==> config.mk <==
export PLATFORM = ihp-sg13g2
export DESIGN_NAME = ram_bus_responder
export DESIGN_NICKNAME = d
export VERILOG_FILES = /design/src/rtl/ram_bus_responder.sv
export SDC_FILE = /design/constraint.sdc
export NUM_CORES = 1
export LEC_CHECK = 0
export BUFFER_PORTS_ARGS = -buffer_cell sg13g2_buf_2
export CORE_ASPECT_RATIO = 1.5
export CORE_UTILIZATION = 50
export DETAILED_ROUTE_END_ITERATION = 7
export MAX_ROUTING_LAYER = Metal4
export PLACE_DENSITY = 0.89
export SLEW_MARGIN = 25
export SYNTH_ARGS = -nofsm -noshare
export SYNTH_HDL_FRONTEND = slang
export SYNTH_SLANG_ARGS = --single-unit
==> constraint.sdc <==
create_clock -name CLK -period 1.27 [get_ports CLK]
set_input_delay 0.1905 -clock CLK [delete_from_list [all_inputs] [get_ports CLK]]
set_output_delay 0.1905 -clock CLK [all_outputs]
set_load 0.1 [all_outputs]
==> src/rtl/ram_bus_responder.sv <==
// Word-wide bus responder driving an 8-bit asynchronous SRAM, low byte then high byte.
// Optional one-entry last-load cache enabled by defining READ_CACHE_EN.
module ram_bus_responder #(
  parameter int WAIT_STATES = 1
) (
  input  logic        CLK,
  input  logic        RST_N,
  input  logic [3:0]  busState,
  input  logic        ramWrite,
  input  logic [15:0] ramAdd,
  input  logic [15:0] din,
  output logic [15:0] rdata,
  output logic        rvalid,
  output logic        busy,
  output logic [16:0] sram_addr,
  output logic [7:0]  sram_dq_out,
  input  logic [7:0]  sram_dq_in,
  output logic        sram_dq_oe,
  output logic        sram_ce_n,
  output logic        sram_oe_n,
  output logic        sram_we_n
);

  typedef enum logic [1:0] {S_IDLE, S_LO, S_HI, S_DONE} state_t;

  localparam logic [3:0] CNT_LAST = 4'(WAIT_STATES + 1);

  state_t      r_state, w_state_next;
  logic [3:0]  r_cnt, w_cnt_next;
  logic [15:0] r_addr, r_din, r_rdata;
  logic [7:0]  r_lo;
  logic        r_store, r_rvalid;

  logic        w_ready, w_req_st, w_req_ld, w_hit, w_phase_end;
  logic        w_active, w_strobe;
  logic [15:0] w_cdata;

  assign w_ready     = (r_state == S_IDLE) || (r_state == S_DONE);
  assign w_req_st    = w_ready && (busState == 4'h1) && ramWrite;
  assign w_req_ld    = w_ready && (busState == 4'h2);
  assign w_phase_end = (r_cnt == CNT_LAST);

`ifdef READ_CACHE_EN
  logic        r_cvalid;
  logic [15:0] r_ctag, r_cdata;

  assign w_hit   = w_req_ld && r_cvalid && (r_ctag == ramAdd);
  assign w_cdata = r_cdata;

  // Filled by every SRAM load; stores to the tagged word write through.
  always_ff @(posedge CLK or negedge RST_N) begin
    if (!RST_N) begin
      r_cvalid <= 1'b0;
      r_ctag   <= 16'h0000;
      r_cdata  <= 16'h0000;
    end else if ((r_state == S_HI) && w_phase_end && !r_store) begin
      r_cvalid <= 1'b1;
      r_ctag   <= r_addr;
      r_cdata  <= {sram_dq_in, r_lo};
    end else if (w_req_st && r_cvalid && (r_ctag == ramAdd)) begin
      r_cdata  <= din;
    end
  end
`else
  assign w_hit   = 1'b0;
  assign w_cdata = 16'h0000;
`endif

  always_ff @(posedge CLK or negedge RST_N) begin
    if (!RST_N) begin
      r_state <= S_IDLE;
      r_cnt   <= 4'd0;
    end else begin
      r_state <= w_state_next;
      r_cnt   <= w_cnt_next;
    end
  end

  always_comb begin
    w_state_next = r_state;
    w_cnt_next   = r_cnt;
    case (r_state)
      S_IDLE, S_DONE: begin
        w_cnt_next = 4'd0;
        if (w_hit)                      w_state_next = S_DONE;
        else if (w_req_st || w_req_ld)  w_state_next = S_LO;
        else                            w_state_next = S_IDLE;
      end
      S_LO: begin
        if (w_phase_end) begin
          w_state_next = S_HI;
          w_cnt_next   = 4'd0;
        end else begin
          w_cnt_next   = r_cnt + 4'd1;
        end
      end
      S_HI: begin
        if (w_phase_end) begin
          w_state_next = S_DONE;
          w_cnt_next   = 4'd0;
        end else begin
          w_cnt_next   = r_cnt + 4'd1;
        end
      end
      default: begin
        w_state_next = S_IDLE;
        w_cnt_next   = 4'd0;
      end
    endcase
  end

  always_ff @(posedge CLK or negedge RST_N) begin
    if (!RST_N) begin
      r_addr   <= 16'h0000;
      r_din    <= 16'h0000;
      r_store  <= 1'b0;
      r_lo     <= 8'h00;
      r_rdata  <= 16'h0000;
      r_rvalid <= 1'b0;
    end else begin
      r_rvalid <= 1'b0;
      if (w_hit) begin
        r_rdata  <= w_cdata;
        r_rvalid <= 1'b1;
      end else if (w_req_st || w_req_ld) begin
        r_addr  <= ramAdd;
        r_din   <= din;
        r_store <= w_req_st;
      end
      // Read data is captured at the end of the final strobe cycle of each phase.
      if ((r_state == S_LO) && w_phase_end && !r_store)
        r_lo <= sram_dq_in;
      if ((r_state == S_HI) && w_phase_end && !r_store) begin
        r_rdata  <= {sram_dq_in, r_lo};
        r_rvalid <= 1'b1;
      end
    end
  end

  assign w_active    = (r_state == S_LO) || (r_state == S_HI);
  assign w_strobe    = w_active && (r_cnt != 4'd0);

  assign busy        = w_active;
  assign rdata       = r_rdata;
  assign rvalid      = r_rvalid;
  assign sram_ce_n   = ~w_active;
  assign sram_oe_n   = ~(w_strobe && !r_store);
  assign sram_we_n   = ~(w_strobe && r_store);
  assign sram_dq_oe  = w_active && r_store;
  assign sram_addr   = {r_addr, (r_state == S_HI)};
  assign sram_dq_out = (r_state == S_HI) ? r_din[15:8] : r_din[7:0];

endmodule

==> ihp-sg13g2_excerpts/config.mk <==
# Excerpt of ihp-sg13g2/config.mk
# The design's config.mk overrides what is set with ?=.
export DONT_USE_CELLS += \
sg13g2_lgcp_1 \
sg13g2_sighold \
sg13g2_slgcp_1 \
sg13g2_dfrbp_2
export CORE_MARGIN ?= 17.5
export PLACE_DENSITY ?= 0.65
export MIN_ROUTING_LAYER    ?= Metal2
export MAX_ROUTING_LAYER    ?= Metal5
==> ihp-sg13g2_excerpts/tech.lef <==
# Excerpt of ihp-sg13g2/lef/sg13g2_tech.lef
LAYER Metal1
  TYPE ROUTING ;
  DIRECTION HORIZONTAL ;
  PITCH 0.42 ;
  WIDTH 0.16 ;
END Metal1
LAYER Metal2
  TYPE ROUTING ;
  DIRECTION VERTICAL ;
  PITCH 0.48 ;
  WIDTH 0.20 ;
END Metal2
LAYER Metal3
  TYPE ROUTING ;
  DIRECTION HORIZONTAL ;
  PITCH 0.42 ;
  WIDTH 0.20 ;
END Metal3
LAYER Metal4
  TYPE ROUTING ;
  DIRECTION VERTICAL ;
  PITCH 0.48 ;
  WIDTH 0.20 ;
END Metal4
LAYER Metal5
  TYPE ROUTING ;
  DIRECTION HORIZONTAL ;
  PITCH 0.42 ;
  WIDTH 0.20 ;
END Metal5
# Excerpt of ihp-sg13g2/lef/sg13g2_stdcell.lef
SITE CoreSite
  CLASS CORE ;
  SIZE 0.48 BY 3.78 ;
END CoreSite
==> ihp-sg13g2_excerpts/setRC.tcl <==
# Excerpt of ihp-sg13g2/setRC.tcl
# Resistance in kohm and capacitance in pF, per um of wire. Final timing uses extracted values instead.
set_layer_rc -layer Metal2 -resistance 2.53519E-03 -capacitance 1.69121E-04
set_layer_rc -layer Metal3 -resistance 1.54329E-03 -capacitance 1.82832E-04
set_layer_rc -layer Metal4 -resistance 6.31424E-04 -capacitance 1.66454E-04
set_layer_rc -layer Metal5 -resistance 6.84051E-04 -capacitance 8.57431E-05
set_wire_rc -signal -resistance 2.07259E-03 -capacitance 1.73072E-04
set_wire_rc -clock -resistance 2.48603E-03 -capacitance 1.44812E-04
==> ihp-sg13g2_excerpts/cells.lib <==
/* Parts of the Liberty data used for synthesis and timing (excerpt, values as in the source).
   Cells: for some kinds of gate, the type with the most instances after synthesis. Some cells of
   the worst setup path after synthesis are included. Delay tables are given for some arcs of that
   path. Of an arc's conditions, only those that set its delay on the path are kept. Everything else
   is left out. */
/* ihp-sg13g2/lib/sg13g2_stdcell_typ_1p20V_25C.lib */
library (sg13g2_stdcell_typ_1p20V_25C) {
  delay_model : table_lookup;
  capacitive_load_unit (1,pf);
  leakage_power_unit : "1pW";
  time_unit : "1ns";
  voltage_unit : "1V";
  input_threshold_pct_fall : 50;
  input_threshold_pct_rise : 50;
  nom_temperature : 25;
  nom_voltage : 1.2;
  output_threshold_pct_fall : 50;
  output_threshold_pct_rise : 50;
  slew_lower_threshold_pct_fall : 20;
  slew_lower_threshold_pct_rise : 20;
  slew_upper_threshold_pct_fall : 80;
  slew_upper_threshold_pct_rise : 80;
  operating_conditions (sg13g2_stdcell_typ_1p20V_25C) {
    process : 1;
    temperature : 25;
    voltage : 1.2;
  }
  lu_table_template (TIMING_DELAY_7x7ds1) {
    variable_1 : input_net_transition;
    variable_2 : total_output_net_capacitance;
  }
  cell (sg13g2_dfrbpq_1) {
    area : 48.9888;
    cell_leakage_power : 510.516;
    pin (Q) {
      direction : "output";
      function : "IQ";
    }
    pin (CLK) {
      direction : "input";
      capacitance : 0.00276968;
    }
    pin (D) {
      direction : "input";
      capacitance : 0.00141962;
    }
    pin (RESET_B) {
      direction : "input";
      capacitance : 0.00508666;
    }
    ff (IQ,IQN) {
      clear : "RESET_B'";
      clocked_on : "CLK";
      next_state : "D";
    }
  }
  cell (sg13g2_inv_1) {
    area : 5.4432;
    pin (Y) {
      direction : "output";
      function : "!(A)";
      timing () {
        related_pin : "A";
        timing_sense : negative_unate;
        timing_type : combinational;
        cell_rise (TIMING_DELAY_7x7ds1) {
          index_1 ("0.0186, 0.0966, 0.174, 0.3294, 0.6408, 1.263, 2.5074");
          index_2 ("0.001, 0.0234, 0.039, 0.0648, 0.108, 0.18, 0.3");
          values ( \
            "0.0205647, 0.0848969, 0.128137, 0.199515, 0.318905, 0.518173, 0.849492", \
            "0.0398334, 0.127379, 0.172342, 0.243951, 0.363448, 0.563548, 0.894211", \
            "0.0494593, 0.16103, 0.211237, 0.285953, 0.405855, 0.604919, 0.93662", \
            "0.06145, 0.213087, 0.276414, 0.363301, 0.491278, 0.693125, 1.02497", \
            "0.0755205, 0.288689, 0.374069, 0.487653, 0.64212, 0.86334, 1.20383", \
            "0.0904964, 0.386189, 0.508826, 0.663145, 0.869187, 1.1435, 1.52963", \
            "0.103076, 0.507299, 0.680755, 0.904929, 1.19043, 1.56201, 2.05537" \
          );
        }
      }
    }
    pin (A) {
      direction : "input";
      capacitance : 0.00286745;
    }
  }
  cell (sg13g2_mux2_1) {
    area : 18.144;
    cell_leakage_power : 246.339;
    pin (X) {
      direction : "output";
      function : "(!S*A0)+(S*A1)";
      timing () {
        related_pin : "S";
        timing_sense : negative_unate;
        timing_type : combinational;
        when : "(A0 * !A1)";
        cell_rise (TIMING_DELAY_7x7ds1) {
          index_1 ("0.0186, 0.0966, 0.174, 0.3294, 0.6408, 1.263, 2.5074");
          index_2 ("0.001, 0.0234, 0.039, 0.0648, 0.108, 0.18, 0.3");
          values ( \
            "0.115562, 0.184804, 0.228487, 0.300162, 0.420002, 0.619189, 0.950864", \
            "0.148863, 0.218209, 0.261906, 0.333675, 0.453421, 0.652689, 0.984593", \
            "0.169573, 0.238893, 0.282511, 0.354227, 0.473924, 0.673092, 1.00505", \
            "0.198968, 0.268352, 0.312032, 0.383808, 0.503451, 0.702602, 1.03451", \
            "0.239616, 0.309238, 0.352924, 0.424786, 0.544443, 0.743686, 1.07545", \
            "0.291374, 0.361519, 0.405289, 0.477068, 0.596893, 0.796155, 1.12786", \
            "0.354329, 0.426147, 0.46997, 0.541779, 0.661602, 0.861093, 1.19323" \
          );
        }
      }
    }
    pin (A0) {
      direction : "input";
      capacitance : 0.00278055;
    }
    pin (A1) {
      direction : "input";
      capacitance : 0.00288461;
    }
    pin (S) {
      direction : "input";
      capacitance : 0.00505031;
    }
  }
  cell (sg13g2_nand2_1) {
    area : 7.2576;
    cell_leakage_power : 81.2456;
    pin (Y) {
      direction : "output";
      function : "!(A*B)";
    }
    pin (A) {
      direction : "input";
      capacitance : 0.00288593;
    }
    pin (B) {
      direction : "input";
      capacitance : 0.00297812;
    }
  }
  cell (sg13g2_nand2b_2) {
    area : 14.5152;
    pin (Y) {
      direction : "output";
      function : "!(!A_N*B)";
      timing () {
        related_pin : "A_N";
        timing_sense : positive_unate;
        timing_type : combinational;
        cell_fall (TIMING_DELAY_7x7ds1) {
          index_1 ("0.0186, 0.0966, 0.174, 0.3294, 0.6408, 1.263, 2.5074");
          index_2 ("0.001, 0.0468, 0.078, 0.1296, 0.216, 0.36, 0.6");
          values ( \
            "0.0842136, 0.188233, 0.254974, 0.364938, 0.548765, 0.855287, 1.36588", \
            "0.122387, 0.226631, 0.293458, 0.40356, 0.587554, 0.894106, 1.40512", \
            "0.148539, 0.254066, 0.320917, 0.431082, 0.615266, 0.92166, 1.43262", \
            "0.18721, 0.295218, 0.362141, 0.472347, 0.656424, 0.963047, 1.47398", \
            "0.240283, 0.354225, 0.421262, 0.53126, 0.715459, 1.02227, 1.53309", \
            "0.305728, 0.43165, 0.497936, 0.608675, 0.79228, 1.09934, 1.60973", \
            "0.386684, 0.53154, 0.601177, 0.71073, 0.894434, 1.20021, 1.71059" \
          );
        }
      }
    }
    pin (A_N) {
      direction : "input";
      capacitance : 0.00219968;
    }
    pin (B) {
      direction : "input";
      capacitance : 0.00561566;
    }
  }
}
## Yosys cells after proc, flatten, opt, wreduce, memory -nomap -nowiden

Cells that the tools add are included.

- Output and inout port bits: 47
- Flip-flop bits (word level): 64
- Word-level logic and storage cells: 49

- Equal/unequal tests: 8
- Multiplexer cells: 9
- Bitwise gates (word level): 3
- Reduce and logical (&&, ||, !) cells: 20
- Add/sub/neg operators: 1

Operators with widths:

| operator | count |
|---|---|
| $mux W16 | 1 |
| $logic_and A1 B1 Y1 | 11 |
| $eq A4 B2 Y1 const B | 2 |
| $mux W8 | 1 |
| $pmux W4 S2 | 1 |
| $pmux W2 S3 | 1 |
| $add A4 B1 Y4 const B | 1 |
| $eq A2 B2 Y1 const B | 2 |
| $eq A4 B1 Y1 const B | 1 |
| $mux W2 | 2 |
| $mux W4 | 1 |
| $reduce_bool A4 Y1 | 1 |
| $reduce_or A2 Y1 | 2 |
| $logic_or A1 B1 Y1 | 3 |
| $not A1 Y1 | 3 |
| $eq A2 B1 Y1 const B | 1 |
| $logic_not A2 Y1 | 1 |
| $mux W1 | 2 |
| $ne A2 B1 Y1 const B | 1 |
| $ne A2 B2 Y1 const B | 1 |
| $reduce_and A2 Y1 | 1 |
| $logic_not A1 Y1 | 1 |

## Logic depth before layout (Yosys ltp)

- Word-level depth: 7
- Mapped depth: 8

## Least setup slack after synthesis

OpenSTA, ideal clock, no wires.

- Path kind: reg-to-reg
- Start point: reg r_state[0]
- End point: reg r_rdata[0] (netlist: rdata[0])
- Path buffers: 2
- Arrival: 1132 ps
- Clock period less this slack: 1256 ps
- Stages on the path, launching flop included: 7
- Data required time: 1146 ps
- Library setup time: 124 ps
- Path slack: 14 ps
- Cell sequence: dfrbpq_1 -> nand2b_2 -> inv_1 -> nand3b_1 -> buf_2 -> buf_4 -> mux2_1

- Cells in the longest elaborated chain, start to end: 3

RTL lines:

| what | RTL line | text |
|---|---|---|
| from (decl) | 28 | `state_t r_state, w_state_next;` |
| from (signal assigned) | 74 | `r_state <= w_state_next;` |
| $eq A2 B2 Y1 | n/a |  |
| net sram_addr[0] | 15 | `output logic [16:0] sram_addr,` |
| $logic_and A1 B1 Y1 (2 in a row) | 133 | `if ((r_state == S_HI) && w_phase_end && !r_store) begin` |
| to (signal assigned) | 123 | `r_rdata <= w_cdata;` |
| to (signal assigned) | 134 | `r_rdata <= {sram_dq_in, r_lo};` |
| to (decl) | 30 | `logic [15:0] r_addr, r_din, r_rdata;` |

The timed path passes the listed nets, and every way through them passes these cells.
A chain may end at the register's enable or synchronous reset.

## Worst setup path in the final report

- Start point: reg r_state[0]
- End point: out sram_we_n

- Cells in the longest elaborated chain, start to end: 5

RTL lines:

| what | RTL line | text |
|---|---|---|
| $eq A2 B1 Y1 or $eq A2 B2 Y1 (tied branches) | 140 | `assign w_active = (r_state == S_LO) \|\| (r_state == S_HI);` |
| $logic_or A1 B1 Y1 (*) | 140 |  |
| $logic_and A1 B1 Y1 (*) | 141 | `assign w_strobe = w_active && (r_cnt != 4'd0);` |
| $logic_and A1 B1 Y1 (*) | 148 | `assign sram_we_n = ~(w_strobe && r_store);` |
| $not A1 Y1 (*) | 148 |  |
| to (decl) | 21 | `output logic sram_we_n` |

Every way passes the cells marked *; elsewhere a longest branch is shown, timed or not.

## Cells and area after synthesis, for the excerpt's cell types

Cells by type:

| cell type | count | area (um2) |
|---|---|---|
| mux2_1 | 65 | 1179.4 |
| dfrbpq_1 | 64 | 3135.3 |
| nand2_1 | 5 | 36.3 |
| inv_1 | 4 | 21.8 |
| nand2b_2 | 2 | 29.0 |
| other types (19) | 32 | 408.2 |
| all cells | 172 | 4810.0 |

## Cell delays on the worst setup path before layout

OpenSTA, ideal clock, no wires.

- Path kind: reg-to-reg
- Clock arrival at the launching flip-flop: 0.0000 ns

Arc by arc:

| cell type | arc | transitions | input slew (ns) | output load (pF) | cell delay (ns) |
|---|---|---|---|---|---|
| dfrbpq_1 | CLK->Q | rise->fall | 0.0000 | 0.0077 | 0.1617 |
| nand2b_2 | A_N->Y | fall->fall | 0.0337 | 0.0076 | 0.1066 |
| inv_1 | A->Y | fall->rise | 0.0399 | 0.1031 | 0.3175 |
| nand3b_1 | B->Y | rise->fall | 0.4208 | 0.0026 | 0.1452 |
| buf_2 | A->X | fall->fall | 0.0991 | 0.0386 | 0.1497 |
| buf_4 | A->X | fall->fall | 0.0712 | 0.0478 | 0.1205 |
| mux2_1 | S->X | fall->rise | 0.0516 | 0.0014 | 0.1309 |

- Arrival: 1.1321 ns
- Data required time: 1.1462 ns
- Path slack: 0.0141 ns

==> flow_summary.ini <==
[flow_run]
drv_cap = 0

[global_routing]
grt_pass1_vias = 1951
grt_max_degree = 17
grt_remaining_overflow = 0
grt_usage = 0.0986
grt_pass1_wl_mm = 13.5
grt_use_metal2 = 0.178
globalRoutemetal3Util = 0.114
antenna_found_initial = 0
grt-busiest-layer = Metal2
grt_use_metal4 = 0

[sta]
drv_fanout = 1
hold_viol_final = 0
relSlewSlack = 0.899
period_share = 1.01
setup_viol = 3
worst_slack_ns = -0.0144
maxSlewViolCount = 0
layout_min_cycle_time_ns = 1.28
max_freq_mhz = 779
setup_tns_ns = -0.0253
rsz0062_at_grt = yes
worstMarginPinSlew_ns = 0.253
finClkSkew_ns = 0.00296

[placement]
placed_area_mm2 = 0.00580
dp_cells = 278
dp_hpwl_mm = 6.86
routabilityCongestion = 0.699
port_buffers = 93
dp_slack_ns = 0.0449

[setup_path]
r2r-end = r_din[13]
rrSetupSlack_ns = 0.04
path_max_fanout = 4
crit_path_end_kind = output pin
timing.rr.start = r_state[1]
cp_top_family = simple AND/OR/NAND/NOR gates
critical_path.slowest_cell = dfrbpq_1
crit_buf_inv = 2
critPathKind = reg -> out
reg2reg_depth = 8
path_cells = nand2b_2, and2_2, buf_8, a21oi_2, nand2_2, buf_16
worstPathArrival_ns = 1.09
cp-start-kind = flip-flop
critPathMaxStageDelay_ns = 0.17
worstPathRequired_ns = 1.08

[floorplan]
die_h_um = 155
die_area_mm2 = 0.0179
placement_rows = 31
coreArea_mm2 = 0.00934
pin_count = 94
start_util = 0.515
die_w_um = 115
tap_cells = 0

[outcome]
violations = max-fanout violations, negative setup slack
status = finished, violations left

[synthesis]
synthDistinctLibCells = 24
synth_common_cells = mux2_1, dfrbpq_1, nand2_1
synthCells = 172
yosysMostFrequentCell = mux2_1
synth_top_cell_area_share = 0.652
yosysTopAreaCell = dfrbpq_1
netlist_area_mm2 = 0.00481
synth_warnings = 1
ys_seq_area_frac = 0.652
ys_ff_latch = 64
ys.flop_type = dfrbpq_1
synthesis.nets = 219
synth.avg_cell_area_um2 = 28.0
netlist_top_cells_area = dfrbpq_1, mux2_1, buf_8, nor4_2, nand2_1

[pwr]
worst_ir_drop_vdd_v = 0.00995
p_seq_frac = 0.410
totalPowerFinal_mw = 10.6
p_leak_nw = 243
p_sw_frac = 0.385
p_clk_frac = 0.138
comb_power_share = 0.452
p_switching_mw = 4.10
powerDensity_mw_per_mm2 = 1640
p_int_mw = 6.55

[clock_tree]
cts_tree = built
clkTransAtPathRegs_ns = 0.03
cts-root-buf = buf_4
cts.sinks = 64
cts_max_path_buffers = 2
htreeDepth = 4
cts_buffers = 17
clock_latency_ns = 0.32

[worst_hold_path]
hp-start = ramAdd[13]
hp-class = in -> reg
hold_path_end = r_addr[13]
hold_depth = 2

[routing]
drc = 0
drtIter0Drc = 53
wl_per_cell_um = 29.3
antenna_left = 0
viasPerCell = 5.42
wl_mm = 8.92
first_pass_iters = 4
vias = 1647

[cells_and_area]
final_nets = 353
syn_to_final_growth_pct = 35.1
antennaDiodeCount = 0
fin_area_mm2 = 0.00650
drive_gt1_frac = 0.461
final_cells = 304
kinds of logic after synthesis:
| logic type | after synthesis | synth area share |
|---|---|---|
| buffers and inverters | 13 | 0.0358 |
| flip-flops | 64 | 0.652 |
| XOR/XNOR | 3 | 0.00905 |
| multiplexers | 65 | 0.245 |
| AND/OR/NAND/NOR | 25 | 0.0543 |
| AO/OA/AOI/OAI | 2 | 0.00377 |
worst max path at each step:
stage,to,cells past startpoint,start,slack (ns)
2_1_floorplan,rdata[0],6,r_state[0],0.01
3_3_place_gp,rdata[15],5,r_cnt[0],0.09
3_5_place_dp,rdata[3],5,r_cnt[0],0.04
4_1_cts,sram_oe_n,6,r_state[0],-0.05
5_1_grt,sram_we_n,6,r_state[0],-0.1
6_report,sram_we_n,6,r_state[0],-0.01
area by class of cell:
cell class	instances	area, um^2
Multi-Input combinational cell	95	1530
Sequential cell	64	3140
Clock buffer	17	392
Timing Repair Buffer	123	1410
Inverter	5	39.9
Fill cell	388	2840
through the flow:
stage / utilization / hold WS, ns
after detailed placement: 0.621 / 0.309
after global routing: 0.696 / 0.0273
final: 0.696 / 0.0572
after global placement: 0.621 / 0.302
after floorplan: - / 0.288
after CTS: 0.678 / 0.0405
flip-flops by register name, indices dropped and copies added, names as in the netlist:
name and cells:
r_addr 16, r_cnt 4, r_din 16, r_lo 8, r_state 2, r_store 1, rdata 16, rvalid 1
power by group through the flow:
stage,Combinational [mW],Clock [mW],Sequential (mW)
after global placement,4.33,0,4.35
after CTS,4.62,1.51,4.37
after floorplan,1.80,0,6.00
after global routing,4.98,1.59,4.45
final,4.81,1.47,4.36
after detailed placement,4.36,0,4.39
routing by layer:
metal   up-vias  wire, um
Metal2      721      5030
Metal5        -         0
Metal1      920         -
Metal4        0        28
Metal3        6      3860
cell usage in the layout, fill, tap and decap left out, drive strengths merged, types with 2 or more instances in the layout:
master / count
nor2: 3
dfrbpq: 64
mux2: 65
nand2: 5
inv: 5
and2: 3
nor3: 3
xor2: 2
buf: 140
nor4: 2
nand2b: 5
repair_timing:
item,4_1_cts,5_1_grt
hold buffers,0,0
resized for setup,19,19
setup buffers,5,4
pin swaps,1,3
endpoints found under the hold margin,0,0
setup endpoints to repair,12,66
Power figures use the tool's default switching activity.
